--- config.mk ---
export PLATFORM = ihp-sg13g2
export DESIGN_NAME = adder_share_arb
export DESIGN_NICKNAME = d
export VERILOG_FILES = /design/src/rtl/adder_arb_pkg.sv /design/src/rtl/rr_pick.sv /design/src/rtl/adder_share_arb.sv
export SDC_FILE = /design/constraint.sdc
export NUM_CORES = 1
export LEC_CHECK = 0
export BUFFER_PORTS_ARGS = -buffer_cell sg13g2_buf_4
export CORE_MARGIN = 17
export CORE_UTILIZATION = 53
export CTS_CLUSTER_SIZE = 7
export DETAILED_ROUTE_END_ITERATION = 10
export PLACE_DENSITY = 0.87
export SLEW_MARGIN = 0
export SYNTH_ARGS = -nofsm -noshare
export SYNTH_HDL_FRONTEND = slang
export SYNTH_SLANG_ARGS = --single-unit
--- constraint.sdc ---
create_clock -name clk -period 3.14 [get_ports clk]
set_input_delay 0.157 -clock clk [delete_from_list [all_inputs] [get_ports clk]]
set_output_delay 0.157 -clock clk [all_outputs]
set_load 0.1 [all_outputs]
--- src/rtl/adder_arb_pkg.sv ---
// Shared types and defaults for the round-robin adder-sharing arbiter.
package adder_arb_pkg;

  localparam int DEF_NUM_REQ = 4;
  localparam int DEF_DATA_W  = 4;
  localparam int DEF_ID_W    = 2;
  localparam int SUM_W       = DEF_DATA_W + 1;

  typedef enum logic [1:0] {
    IDLE  = 2'd0,
    ISSUE = 2'd1,
    WAIT  = 2'd2,
    RESP  = 2'd3
  } arb_state_e;

  // (a + b) mod n for a, b already in [0, n)
  function automatic int wrap_add(input int a, input int b, input int n);
    int s;
    s = a + b;
    return (s >= n) ? s - n : s;
  endfunction

endpackage

--- src/rtl/rr_pick.sv ---
// Combinational round-robin picker: first set request at or after ptr_i,
// wrapping modulo N. Produces a one-hot grant and the winner index.
module rr_pick
  import adder_arb_pkg::*;
#(
  parameter int N  = DEF_NUM_REQ,
  parameter int IW = DEF_ID_W
) (
  input  logic [N-1:0]  req_i,
  input  logic [IW-1:0] ptr_i,
  output logic [N-1:0]  grant_o,
  output logic [IW-1:0] idx_o,
  output logic          any_o
);

  logic [IW-1:0] j;

  // Scan from the pointer; the first hit wins and masks the rest
  always_comb begin
    grant_o = '0;
    idx_o   = '0;
    any_o   = 1'b0;
    j       = '0;
    for (int k = 0; k < N; k++) begin
      j = IW'(wrap_add(int'(ptr_i), k, N));
      if (!any_o && req_i[j]) begin
        any_o      = 1'b1;
        grant_o[j] = 1'b1;
        idx_o      = j;
      end
    end
  end

endmodule

--- src/rtl/adder_share_arb.sv ---
// Round-robin sequencer sharing one registered adder among NUM_REQ
// requesters: IDLE grants and latches operands, ISSUE strobes the adder,
// WAIT captures the sum, RESP holds the tagged result until accepted.
// Optional: ADDER_ARB_GRANT_CNT_EN adds per-requester saturating grant
// counters readable through cnt_sel/cnt_out.
module adder_share_arb
  import adder_arb_pkg::*;
#(
  parameter int NUM_REQ = DEF_NUM_REQ,
  parameter int DATA_W  = DEF_DATA_W,
  parameter int ID_W    = DEF_ID_W
) (
  input  logic                      clk,
  input  logic                      reset,
  input  logic [NUM_REQ-1:0]        req_valid,
  input  logic [NUM_REQ*DATA_W-1:0] req_a,
  input  logic [NUM_REQ*DATA_W-1:0] req_b,
  output logic [NUM_REQ-1:0]        req_ready,
  output logic [DATA_W-1:0]         add_a,
  output logic [DATA_W-1:0]         add_b,
  output logic                      add_go,
  input  logic [DATA_W:0]           add_sum,
  output logic                      rsp_valid,
  output logic [ID_W-1:0]           rsp_id,
  output logic [DATA_W:0]           rsp_sum,
  input  logic                      rsp_ready
`ifdef ADDER_ARB_GRANT_CNT_EN
  ,
  input  logic [ID_W-1:0]           cnt_sel,
  output logic [7:0]                cnt_out
`endif
);

  arb_state_e state_q, state_d;
  logic [ID_W-1:0] rr_ptr_q, rr_ptr_d;
  logic [DATA_W-1:0] add_a_q, add_b_q;
  logic [ID_W-1:0] rsp_id_q;
  logic [DATA_W:0] rsp_sum_q;

  logic [NUM_REQ-1:0] grant_oh;
  logic [ID_W-1:0]    win_idx;
  logic               any_vld;
  logic               grant;

  logic [NUM_REQ-1:0][DATA_W-1:0] a_vec, b_vec;
  assign a_vec = req_a;
  assign b_vec = req_b;

  rr_pick #(.N(NUM_REQ), .IW(ID_W)) u_pick (
    .req_i   (req_valid),
    .ptr_i   (rr_ptr_q),
    .grant_o (grant_oh),
    .idx_o   (win_idx),
    .any_o   (any_vld)
  );

  // State and round-robin pointer
  always_ff @(posedge clk or posedge reset) begin
    if (reset) begin
      state_q  <= IDLE;
      rr_ptr_q <= '0;
    end else begin
      state_q  <= state_d;
      rr_ptr_q <= rr_ptr_d;
    end
  end

  // Next state, grant and strobes; grants only from IDLE
  always_comb begin
    state_d   = state_q;
    rr_ptr_d  = rr_ptr_q;
    req_ready = '0;
    add_go    = 1'b0;
    rsp_valid = 1'b0;
    grant     = 1'b0;
    case (state_q)
      IDLE: begin
        if (any_vld) begin
          grant    = 1'b1;
          // keep outputs quiet while reset is held
          if (!reset) req_ready = grant_oh;
          rr_ptr_d = (win_idx == ID_W'(NUM_REQ - 1)) ? '0 : win_idx + 1'b1;
          state_d  = ISSUE;
        end
      end
      ISSUE: begin
        add_go  = 1'b1;
        state_d = WAIT;
      end
      WAIT: state_d = RESP;
      RESP: begin
        rsp_valid = 1'b1;
        if (rsp_ready) state_d = IDLE;
      end
      default: state_d = IDLE;
    endcase
  end

  // Operand/id latch on grant, sum capture in WAIT; held otherwise
  always_ff @(posedge clk or posedge reset) begin
    if (reset) begin
      add_a_q   <= '0;
      add_b_q   <= '0;
      rsp_id_q  <= '0;
      rsp_sum_q <= '0;
    end else begin
      if (grant) begin
        add_a_q  <= a_vec[win_idx];
        add_b_q  <= b_vec[win_idx];
        rsp_id_q <= win_idx;
      end
      if (state_q == WAIT) rsp_sum_q <= add_sum;
    end
  end

  assign add_a   = add_a_q;
  assign add_b   = add_b_q;
  assign rsp_id  = rsp_id_q;
  assign rsp_sum = rsp_sum_q;

`ifdef ADDER_ARB_GRANT_CNT_EN
  logic [NUM_REQ-1:0][7:0] cnt_q;

  // Saturating per-requester grant counters
  always_ff @(posedge clk or posedge reset) begin
    if (reset) begin
      cnt_q <= '0;
    end else if (grant) begin
      for (int i = 0; i < NUM_REQ; i++)
        if (grant_oh[i] && cnt_q[i] != 8'hFF) cnt_q[i] <= cnt_q[i] + 8'd1;
    end
  end

  assign cnt_out = (int'(cnt_sel) < NUM_REQ) ? cnt_q[cnt_sel] : 8'h00;
`endif

endmodule
-- Word level (Yosys, flattened, before mapping)
Cells that the tools add are included.
- register bits after elaboration: 19
- output and inout port bits: 21
- word-level logic and storage cells: 96
- input bits: 44
- $add $sub $neg: 8
- mux-type cells: 47
- $lt $le $gt $ge: 13
- equality and inequality tests: 6
- bitwise gates (word level): 3
- reduce and logical (&&, ||, !) cells: 13
- operators with widths (operator ; number):
    $mux 4 ; 9
    $mux 2 ; 11
    $bmux 4 s2 ; 2
    $mux 1 ; 16
    $lt 2x3->1 const B ; 5
    $or 4x4->4 ; 3
    $ge 3x3->1 const B ; 3
    $bmux 1 s2 ; 4
    $demux 1 s2 ; 4
    $ge 2x1->1 const B ; 4
    $pmux 2 s4 ; 1
    $sub 2x1->2 const B ; 4
    $logic_and 1x1->1 ; 7
    $add 2x2->3 const B ; 2
    $eq 2x2->1 const B ; 3
    $ne 2x2->1 const B ; 2
    $reduce_and 2->1 ; 2
    $add 2x1->3 const B ; 1
    $ge 2x3->1 const B ; 1
    $logic_not 1->1 ; 3
    $add 2x1->2 const B ; 1
    $eq 2x1->1 const B ; 1
    $logic_not 2->1 ; 1

-- Logic depth before layout (Yosys ltp)
Gate-level depths: netlist of run 1.
- depth in word-level cells: 17
- gate-level depth with buffers: 7
- mapped depth without buffers: 5

-- Modules after synthesis
From an unflattened synthesis of run 1, not the netlist that was laid out.
- cells, all modules: 96
- area, all modules: 2077.5 µm²
- by module, submodules not included (module ; instances ; seq. area each (µm²) ; area each (µm²) ; cells each):
    adder_share_arb ; 1 ; 930.8 ; 1765.4 ; 64
    rr_pick ; 1 ; 0.0 ; 312.1 ; 32

-- Worst setup path before layout of run 1
OpenSTA, ideal clock, no wires.
- kind: register -> output
- from: register rr_ptr_q[1]
- to: output port req_ready[3]
- arrival: 1.736 ns
- path buffers: 2
- setup slack: 1.247 ns
- data required time: 2.983 ns
- cell stages (with the launch flop): 6
- cells stage by stage: dfrbpq_1 > buf_4 > nor4_2 > buf_8 > o21ai_1 > nor3_1
- cells in the longest elaborated chain, start to end: 17
- elaborated cells on any way between the ends: 63
- those cells by class: 7 x add/sub; 12 x order compare; 31 x mux; 3 x bitwise; 10 x reduce/logical
- RTL lines (what ; line ; RTL):
    start: declaration ; adder_share_arb.sv:35 ; logic [ID_W-1:0] rr_ptr_q, rr_ptr_d;
    start signal: assignment ; adder_share_arb.sv:64 ; rr_ptr_q <= rr_ptr_d;
    branches (longest 15 deep; another with $add 2x1->3) ; -- ;
    $mux 4 (*) ; adder_share_arb.sv:78 ; if (any_vld) begin
    $mux 4 (*) ; adder_share_arb.sv:76 ; case (state_q)
    end: declaration ; adder_share_arb.sv:18 ; output logic [NUM_REQ-1:0] req_ready,
Every way passes the cells marked *. The select of a mux whose other input is x is not followed.

-- Worst setup path in the final report of run 1
- from: register rr_ptr_q[0]
- to: register add_a_q[3], in the netlist add_a[3]
- cells in the longest elaborated chain, start to end: 16
- elaborated cells on any way between the ends: 41
- those cells by class: 7 x add/sub; 4 x order compare; 24 x mux; 6 x reduce/logical
- RTL lines (what ; line ; RTL):
    branches (longest 16 deep; another with $add 2x1->3) ; -- ;
    end signal: assignment ; adder_share_arb.sv:108 ; add_a_q <= a_vec[win_idx];
    end: declaration ; adder_share_arb.sv:36 ; logic [DATA_W-1:0] add_a_q, add_b_q;
Parallel ways; which one is timed is not known. The select of a mux whose other input is x is not followed.
A chain may end at the register's enable or synchronous reset.

==> impl_results.md, run 1 <==
- Area Growth Syn to Fin: 37.3%
- Longest Clk Path Bufs: 2
- Combinational power share: 0.574
- DRT iter0 DRCs: 74
- Top layer in use: Metal4
- Max FO, Critical Path: 8
- VDD IR max: roughly 0.0018 V
- Hold Buf Count CTS: 0
- Fin crit period: about 1.4 ns
- Switching share of power: 0.450
- Die Wd: 101 um
- Critical path type: reg2reg
- Via density: slightly below 6
- WL Metal3: 2580 um
- DRT Wirelength: roughly 5600 um
- Fin nets: between 200 and 300
- First-pass GRT wire length: around 9100 um
- Total die area: between 10000 and 15000 um^2
- Synthesized area: around 2400 um^2
- Top-level I/O count: 65
- Final Power: between 1 and 1.5 mW
- Final Max Slew Viols: 0
- Synthesized instance count: approximately 160
- Filler Cell Count: 183
- Switching pwr: approximately 0.65 mW
- ANT cells: 0
- Die Y: between 100 and 150 um
- Clk Latency, worst-skew pair: 0.19 ns
- CTS tree: built
- Tap cell count: 0
- Max-fanout violation count: 0
- CTS Buf Count: 5
- Pwr Density: around 440 nW/um^2
- Distinct cells, synth: 30
- H-tree depth: 2
- Worst Setup End Kind: register
- Slew @ Worst Pin: 0.386 ns
- Post-DP HPWL: around 4700 um
- Layout cell share with drive strength beyond 1: 0.325
- Status: finished clean
- CTS Sinks: 19
- Drt pass-1 iters: 4
- Most common cell after layout, fill and taps aside: buf_4
- Register area: about 930 um^2
- Via count: ~1.4k
- Remaining Overflow, GRT: 0
- Clk root buf: buf_2
- Vias in the first global route: about 1.4k
- Setup TNS: 0 ns
- Initial Utilization: 0.556
- Fin. Hold Viols: 0
- Sequential area share after synthesis: 0.393
- Reg2reg setup slack: approximately 1.8 ns
- Cell internal pwr: around 0.79 mW
- Area taken by multi-input logic gates: between 1000 and 1500 um^2
- Total of max-cap violations: 0
- Largest net degree at the start of global routing: 9
- Routed wire per std cell: ~25 um
- Mapped Nets: 200
- Final Cycle Share: 0.434
- WL Metal4: approximately 140 um
- Register bit total from synthesis: 19
- Remaining DRCs: 0
- Post-DRT Antenna Nets: 0
- Routed length on Metal2: around 2900 um
- HP Class: in2reg
- Post-CTS Setup Inserts: 0
- RSZ-0062 raised after global routing: no
- Initial antenna violation count: 0
- PortBufs: 64
- Sequential Power Share: 0.369
- Worst Skew: between 0.007 and 0.008 ns
- Routability congestion estimate: around 0.55
- Post-CTS sizing: 0
- Commonest non-fill, non-tap cells in the layout: 64 x buf_4, 21 x o21ai_1, 20 x a21oi_1, 19 x dfrbpq_1, 17 x nand3_1
- Crit start category: register
- Synth warn: 1
- Clock power share: 0.057
- Crit path arrival time: between 1 and 1.5 ns
- Tot GR Track Use: 0.0790
- Leakage: around 90 nW
- Worst EP required: 3.21 ns
- Final Util: 0.763
- Final setup fails: 0
- CTS clk-pin slew, worst paths: 0.06 ns
- Hold_ws: roughly 0.13 ns
- Avg Inst Size Synth: 15.2 um^2
- Max-slew headroom: 0.846
- Fmax: around 0.73 GHz
- Core area: around 4300 um^2
- # rows: 17
## registers in the layout, indices dropped and copies added, names as in the netlist
register / flops
rsp_id: 2
rsp_sum: 5
add_a: 4
add_b: 4
rr_ptr_q: 2
state_q: 2
## synth_stat cells
library cell / number / area, um^2
and2_1: 10 / 90.7
or2_1: 4 / 36.3
a21oi_2: 1 / 14.5
nor4_2: 1 / 21.8
buf_8: 5 / 118
o21ai_1: 21 / 191
nor2b_1: 3 / 27.2
nor4_1: 1 / 10.9
nand2_1: 3 / 21.8
a221oi_1: 1 / 14.5
nand3_1: 17 / 154
buf_2: 1 / 9.07
and3_1: 1 / 12.7
nor2_1: 5 / 36.3
buf_4: 4 / 58.1
or3_1: 8 / 102
dfrbpq_1: 19 / 931
inv_1: 7 / 38.1
nand2b_1: 6 / 54.4
nor3_1: 1 / 9.07
nand4_1: 1 / 10.9
mux2_1: 5 / 90.7
a22oi_1: 4 / 43.4
or3_2: 1 / 14.5
buf_1: 1 / 7.26
nor2b_2: 2 / 25.4
a21oi_1: 20 / 181
or4_1: 1 / 14.5
and4_1: 1 / 14.5
a21o_1: 1 / 12.7
## layout make-up
cell class	instances	area share
clock inverters	1	0.00168
clock buffers	5	0.0140
multi-input cells	119	0.371
flip-flops and latches	19	0.287
inverters	7	0.0117
repair buffers	77	0.315
## through the flow
| step | cell area (um^2) | setup WS, ns | cells |
|---|---|---|---|
| after floorplan | 2370 | 1.25 | 156 |
| after global placement | 3200 | 1.82 | 222 |
| after global routing | 3250 | 1.67 | 228 |
| after CTS | 3250 | 1.79 | 228 |
| final | 3250 | 1.78 | 228 |
| after detailed placement | 3200 | 1.78 | 222 |
## power groups by stage
stage | clock, mW | sequential, mW | combinational, mW
6_report | 0.0818 | 0.531 | 0.826
5_1_grt | 0.0966 | 0.540 | 0.873
4_1_cts | 0.0847 | 0.531 | 0.831
3_5_place_dp | 0 | 0.537 | 0.826
3_3_place_gp | 0 | 0.532 | 0.823
2_1_floorplan | 0 | 0.821 | 0.363
## final timing paths
kind | startpoint | to | cells past startpoint
max in group asynchronous | reset | add_a[0]$_DFFE_PP0P_ | 3
hold reg to reg | rsp_id[1]$_DFFE_PP0P_ | rsp_id[1]$_DFFE_PP0P_ | 2
min in group asynchronous | reset | rr_ptr_q[0]$_DFFE_PP0P_ | 2
setup / recovery | rr_ptr_q[0]$_DFFE_PP0P_ | add_a[3]$_DFFE_PP0P_ | 7
setup reg to reg | rr_ptr_q[0]$_DFFE_PP0P_ | add_a[3]$_DFFE_PP0P_ | 7
hold / removal | rsp_ready | state_q[1]$_DFFE_PP0P_ | 2
## layer usage
metal,global-route usage,vias up
Metal1,-,714
Metal2,0.200,609
Metal3,0.125,28
Metal4,0.00190,0
Metal5,0,-
## critical path: stages, from the launching register on
cell	delay (ns)
dfrbpq_1	0.25
nand2b_1	0.13
and4_1	0.20
buf_1	0.17
buf_1	0.19
o21ai_1	0.13
a21oi_2	0.08
or3_1	0.09
## cell families (layout without fill, tap and decap cells)
logic type	count (synthesis)	after routing	share of synthesized area
compound gates	48	48	0.193
flops	19	19	0.393
mux	5	5	0.0383
simple gates	66	66	0.278
buf+inv	18	90	0.0974
Note: power is estimated with default switching activity, not from simulation.
==> run 2: changes to the inputs <==
--- a/config.mk
+++ b/config.mk
@@ -5,12 +5,14 @@
 export SDC_FILE = /design/constraint.sdc
 export NUM_CORES = 1
 export LEC_CHECK = 0
+export ABC_AREA = 1
 export BUFFER_PORTS_ARGS = -buffer_cell sg13g2_buf_4
+export CORE_ASPECT_RATIO = 1.2
 export CORE_MARGIN = 17
-export CORE_UTILIZATION = 53
+export CORE_UTILIZATION = 51
 export CTS_CLUSTER_SIZE = 7
 export DETAILED_ROUTE_END_ITERATION = 10
-export PLACE_DENSITY = 0.87
+export PLACE_DENSITY = 0.82
 export SLEW_MARGIN = 0
 export SYNTH_ARGS = -nofsm -noshare
 export SYNTH_HDL_FRONTEND = slang
==> constraint.sdc (replaced) <==
create_clock -name clk -period 1.3 [get_ports clk]
set_input_delay 0.065 -clock clk [delete_from_list [all_inputs] [get_ports clk]]
set_output_delay 0.065 -clock clk [all_outputs]
set_load 0.1 [all_outputs]
==> run 2 against run 1 <==
Highest routed layer unchanged; the flow now finishes with violations (setup timing); critical endpoint is now req_ready[1]; register-to-register slack worse by 2.0 ns; sequential power increased to 2.5 times the previous value; largest power group unchanged; routed wire length is 17% higher; via count up 18%; area after synthesis rose by 12%; largest cell class unchanged; die area is 11% higher.
==> impl_results.md, run 2 <==
- Core area: 4940 um^2
- VDD IR max: about 0.011 V
- Filler Cell Count: 189
- Leakage: ~93 nW
- Layout cell share with drive strength beyond 1: 0.406
- H-tree depth: 2
- Crit path arrival time: roughly 1.4 ns
- Number of flip-flops in the largest register: 5
- Die Wd: ~100 um
- Initial Utilization: 0.535
- Clk root buf: buf_4
- CTS Buf Count: 5
- Failing checks: setup timing
- Tot GR Track Use: 0.0842
- Most common cell after layout, fill and taps aside: buf_4
- Critical path type: reg2out
- CTS clk-pin slew, worst paths: roughly 0.04 ns
- CTS tree: built
- Post-DRT Antenna Nets: 0
- Fin. Hold Viols: 0
- Via count: around 1.6k
- Longest Clk Path Bufs: 2
- Remaining DRCs: 0
- Post-synthesis xor/xnor area fraction: 0.0110
- CTS Sinks: 19
- Total die area: 11300 um^2
- Via density: ~5.1
- Commonest non-fill, non-tap cells in the layout: 65 x buf_4, 40 x buf_1, 29 x nand3_1, 24 x nand2_1, 21 x nand2b_1
- Compound-gate portion of the synthesized area: 0.0391
- Die Y: 113 um
- Multiplexer share of the synthesized area: 0.0343
- Fmax: ~0.67 GHz
- Crit start category: register
- Max-slew headroom: 0.879
- Hold Buf Count CTS: 0
- Avg Inst Size Synth: around 13 um^2
- Yosys top cell area share: 0.352
- Register bit total from synthesis: 19
- Max-fanout violation count: 0
- Worst Setup End Kind: primary output
- Total of max-cap violations: 0
- Post-DP HPWL: around 5200 um
- Drt pass-1 iters: 4
- DRT iter0 DRCs: between 100 and 150
- Vias in the first global route: 1624
- Fin crit period: roughly 1.5 ns
- Final Power: about 5.5 mW
- Status: finished with violations
- Routed wire per std cell: 20.8 um
- Setup slack after layout: -0.193 ns
- First-pass GRT wire length: roughly 10000 um
- Slew @ Worst Pin: 0.304 ns
- Mapped Nets: between 200 and 250
- Synth warn: 1
- Fin nets: between 300 and 400
- # rows: 20
- Most frequent cell after synthesis: nand2_1
- PortBufs: between 60 and 70
- Initial antenna violation count: 0
- RSZ-0062 raised after global routing: yes
- Tap cell count: 0
- Clk Latency, worst-skew pair: around 0.19 ns
- Distinct cells, synth: 26
- Worst EP required: 1.24 ns
- Simple-gate share of the synthesized area: 0.455
- Remaining Overflow, GRT: 0
- Routability congestion estimate: ~0.54
- Final setup fails: 15
- Final Max Slew Viols: 0
- Main synth FF type: dfrbpq_1
- Synth cell count leaders: 30 x nand2_1, 29 x nand3_1, 21 x nand2b_1
- Pwr Density: 1340 nW/um^2
- Setup TNS: -1.48 ns
- Fin cells: roughly 310
- Sequential area share after synthesis: 0.352
- Area Growth Syn to Fin: 56.0%
- Worst Skew: roughly 0.0066 ns
- Final Cycle Share: 1.15
- Post-Place Worst Slack: -0.113 ns
- Top cells by area, synth: dfrbpq_1 35%, nand3_1 10%, nand2_1 8.2%, nand2b_1 7.2%, nor2_2 4.9%
- HP Class: in2reg
- Inst Count DP: slightly below 300
- Main combinational cell family by area after synthesis: simple AND/OR/NAND/NOR gates
- ANT cells: 0
- DRT Wirelength: between 6000 and 7000 um
- Synthesized area: roughly 2600 um^2
- Cell taking the most area after synthesis: dfrbpq_1
- Synthesized instance count: about 200
- Top-level I/O count: 65
- Max FO, Critical Path: 6
- Largest net degree at the start of global routing: 9
[run 2: logic make-up (layout without fill, tap and decap cells)]
logic type | count (synthesis) | count (layout)
XOR/XNOR | 2 | 2
AO/OA/AOI/OAI | 10 | 10
flip-flops | 19 | 19
multiplexers | 5 | 5
AND/OR/NAND/NOR | 132 | 132
buffers and inverters | 28 | 145
[run 2: critical path, stage by stage, from the launching register on]
cell	delay, ns
dfrbpq_2	0.23
buf_2	0.10
nand2_1	0.05
a21oi_1	0.11
nor2_2	0.11
nand2_2	0.08
buf_2	0.09
nand2_2	0.03
nand3_1	0.09
nand3_1	0.09
nor2b_2	0.13
buf_8	0.13
[run 2: final timing paths]
kind                                                 to  cells after the start               startpoint  slack (ns)
worst max-delay path                       req_ready[1]                     11  rr_ptr_q[0]$_DFFE_PP0P_       -0.19
worst min-delay path             rsp_sum[3]$_DFFE_PP0P_                      2               add_sum[3]        0.07
worst max register to register  rr_ptr_q[1]$_DFFE_PP0P_                     14  rr_ptr_q[0]$_DFFE_PP0P_       -0.18
worst min register to register    rsp_id[0]$_DFFE_PP0P_                      2    rsp_id[0]$_DFFE_PP0P_        0.30
max in group asynchronous          add_a[1]$_DFFE_PP0P_                      4                    reset        0.69
min in group asynchronous        rsp_sum[4]$_DFFE_PP0P_                      3                    reset        0.29
[run 2: per-layer routing]
layer / wire, um / global-route usage / share of wire
Metal4: 164 / 0.00173 / 0.025
Metal3: 2480 / 0.115 / 0.38
Metal5: 0 / 0 / 0
Metal2: 3870 / 0.234 / 0.59
[run 2: power by group]
part           internal [mW]  switching (mW)
combinational           1.61            2.26
sequential              1.21           0.137
clock                  0.161           0.136
total                   2.98            2.53
[run 2: per-stage QoR]
stage,hold WS (ns),utilization,instance area [um^2]
2_1_floorplan,0.196,-,2660
3_3_place_gp,0.260,0.770,3800
3_5_place_dp,0.260,0.770,3800
4_1_cts,0.0603,0.825,4070
5_1_grt,0.0525,0.835,4120
6_report,0.0661,0.835,4120
[run 2: timing repair]
action | CTS | global route
setup buffers | 6 | 3
gates resized for setup | 25 | 6
pin swaps | 6 | 4
endpoints found under the hold margin | 0 | 0
endpoints found under the setup margin | 16 | 16
[run 2: area by class of cell]
class                      instances  area, um^2  area share
sequential                        19         933       0.226
clock buffer                       7        87.1      0.0211
clock inverter                     1        5.44     0.00132
inverter                          22         136      0.0330
multi-input combinational        149        1480       0.360
timing repair buffer             115        1480       0.358
==> run 3: changes to the inputs <==
--- a/config.mk
+++ b/config.mk
@@ -5,14 +5,15 @@
 export SDC_FILE = /design/constraint.sdc
 export NUM_CORES = 1
 export LEC_CHECK = 0
-export ABC_AREA = 1
 export BUFFER_PORTS_ARGS = -buffer_cell sg13g2_buf_4
+export CAP_MARGIN = 20
 export CORE_ASPECT_RATIO = 1.2
 export CORE_MARGIN = 17
-export CORE_UTILIZATION = 51
+export CORE_UTILIZATION = 49
 export CTS_CLUSTER_SIZE = 7
 export DETAILED_ROUTE_END_ITERATION = 10
-export PLACE_DENSITY = 0.82
+export HOLD_SLACK_MARGIN = 0.15
+export PLACE_DENSITY = 0.81
 export SLEW_MARGIN = 0
 export SYNTH_ARGS = -nofsm -noshare
 export SYNTH_HDL_FRONTEND = slang
==> run 3 against run 2 <==
The run now ends clean; setup slack improved by 0.29 ns; hold slack improved by 0.095 ns; sequential power fell by 3%; fmax rose by 24%; first-iteration DRC count fell by 30%; final cell count fell by 22%; critical path type is now reg2reg.
==> impl_results.md, run 3 (same netlist as run 1, synthesis figures left out) <==
- Hold_ws: about 0.16 ns
- Post-DRT Antenna Nets: 0
- Fin area: around 3500 um^2
- Final Power: around 3.7 mW
- Cell count along the critical path: 6
- # rows: 19
- Fin. Hold Viols: 0
- Clk root buf: buf_4
- CP cell instances: nand2_1 > a221oi_1 > or3_2 > buf_2 > a21oi_1 > or3_1
- Worst path max stage delay: between 0.2 and 0.3 ns
- Most common cell after layout, fill and taps aside: buf_4
- H-tree depth: 2
- Layout cell share with drive strength beyond 1: 0.343
- Top-level I/O count: between 60 and 70
- Final Cycle Share: 0.923
- Max-fanout violation count: 0
- Status: finished clean
- DRT Wirelength: about 6500 um
- PortBufs: 64
- Drt pass-1 iters: 4
- DP Area: about 3200 um^2
- CTS clk-pin slew, worst paths: roughly 0.04 ns
- Worst R2R Path Depth: 6
- Pwr Density: ~1000 nW/um^2
- Routability congestion estimate: 0.509
- Worst hold path cell count: 4
- CTS tree: built
- Remaining DRCs: 0
- Area Growth Syn to Fin: 48.5%
- Crit start category: register
- Inst Count DP: 223
- Slew @ Worst Pin: 0.294 ns
- Routed wire per std cell: 26.5 um
- Worst Skew: roughly 0.005 ns
- Fin cells: about 250
- Crit path arrival time: between 1 and 1.5 ns
- Filler Cell Count: a little under 200
- Post-DP HPWL: 5160 um
- Total die area: 10700 um^2
- Critical path type: reg2reg
- Initial Utilization: 0.524
- First-pass GRT wire length: ~10000 um
- Total of max-cap violations: 0
- HP Class: in2reg
- Final Util: 0.778
- Buffer and inverter count on the worst path: 1
- Fmax: ~0.83 GHz
- Die Y: approximately 110 um
- Fin nets: 290
- Max FO, Critical Path: 8
- Via count: between 1.5k and 2k
- Vias in the first global route: about 1.5k
- RSZ-0062 raised after global routing: no
- Largest net degree at the start of global routing: 9
- Final Max Slew Viols: 0
- Die Wd: 97.4 um
- Crit path max-delay family: simple AND/OR/NAND/NOR gates
- ANT cells: 0
- Clk Latency, worst-skew pair: 0.19 ns
- Tot GR Track Use: 0.0874
- VDD IR max: between 0.005 and 0.006 V
- Commonest non-fill, non-tap cells in the layout: 71 x buf_4, 21 x o21ai_1, 20 x a21oi_1, 18 x dfrbpq_1
- Setup slack after layout: 0.101 ns
- Post-Place Worst Slack: between 0.05 and 0.06 ns
- Max-slew headroom: 0.883
- Remaining Overflow, GRT: 0
- Initial antenna violation count: 0
- Number of flip-flops in the largest register: 5
- DRT iter0 DRCs: 81
- Longest Clk Path Bufs: 2
- Worst Setup End Kind: register
- Core area: 4520 um^2
- CTS Buf Count: 5
- Fin crit period: ~1.2 ns
- Setup TNS: 0 ns
- Via density: 6.32
- CTS Sinks: 19
- Worst EP required: 1.37 ns
- Final setup fails: 0
- Tap cell count: 0
- Leakage: slightly below 100 nW
- Critical-path top delay cell: dfrbpq_1
-- run 3: changes by cell type in the layout (fill, tap and decap cells not counted), sizes merged, moves of 12 or more --
cell    change
nand2      -34
nand2b     -19
nand3      -12
o21ai      +20
nor2       -22
buf        -30
a21oi      +16
inv        -15
-- run 3: metal layers --
layer   global-route usage  up-vias  wire length [um]  share of wire
Metal5                   0        -                 0              0
Metal4                   0        0               332          0.051
Metal3               0.123       84              2670           0.41
Metal2               0.240      719              3490           0.54
Metal1                   -      746                 -              -
-- run 3: what timing repair did --
item,4_1_cts,5_1_grt
hold endpoints to repair,8,0
setup endpoints to repair,1,9
setup buffers,0,9
hold buffers,7,0
pin swaps,1,3
gates resized for setup,0,5
-- run 3: final timing paths --
| kind | startpoint | end | slack (ns) |
|---|---|---|---|
| max | rr_ptr_q[1]$_DFFE_PP0P_ | add_a[0]$_DFFE_PP0P_ | 0.10 |
| min | req_valid[1] | rr_ptr_q[1]$_DFFE_PP0P_ | 0.16 |
| max reg2reg | rr_ptr_q[1]$_DFFE_PP0P_ | add_a[0]$_DFFE_PP0P_ | 0.10 |
| min reg2reg | rsp_id[1]$_DFFE_PP0P_ | rsp_id[1]$_DFFE_PP0P_ | 0.31 |
| max in group asynchronous | reset | add_b[0]$_DFFE_PP0P_ | 0.83 |
| min in group asynchronous | reset | rsp_id[1]$_DFFE_PP0P_ | 0.18 |
-- run 3: worst reg2reg max path: stages, from the launching register on --
cell and delay (ns):
dfrbpq_1 0.27, nand2_1 0.08, a221oi_1 0.20, or3_2 0.17, buf_2 0.13, a21oi_1 0.08
or3_1 0.15
-- run 3: final cells by class --
type,instances,area (um^2),share of cell area
inverter,7,38.1,0.0108
clock buffer,5,72.6,0.0207
sequential,19,933,0.265
clock inverter,1,5.44,0.00155
timing repair buffer,94,1250,0.355
multi-input combinational,119,1220,0.347
-- run 3: where the power goes --
part	internal, mW	switching (mW)
clock	0.143	0.131
combinational	0.728	1.38
sequential	1.17	0.129
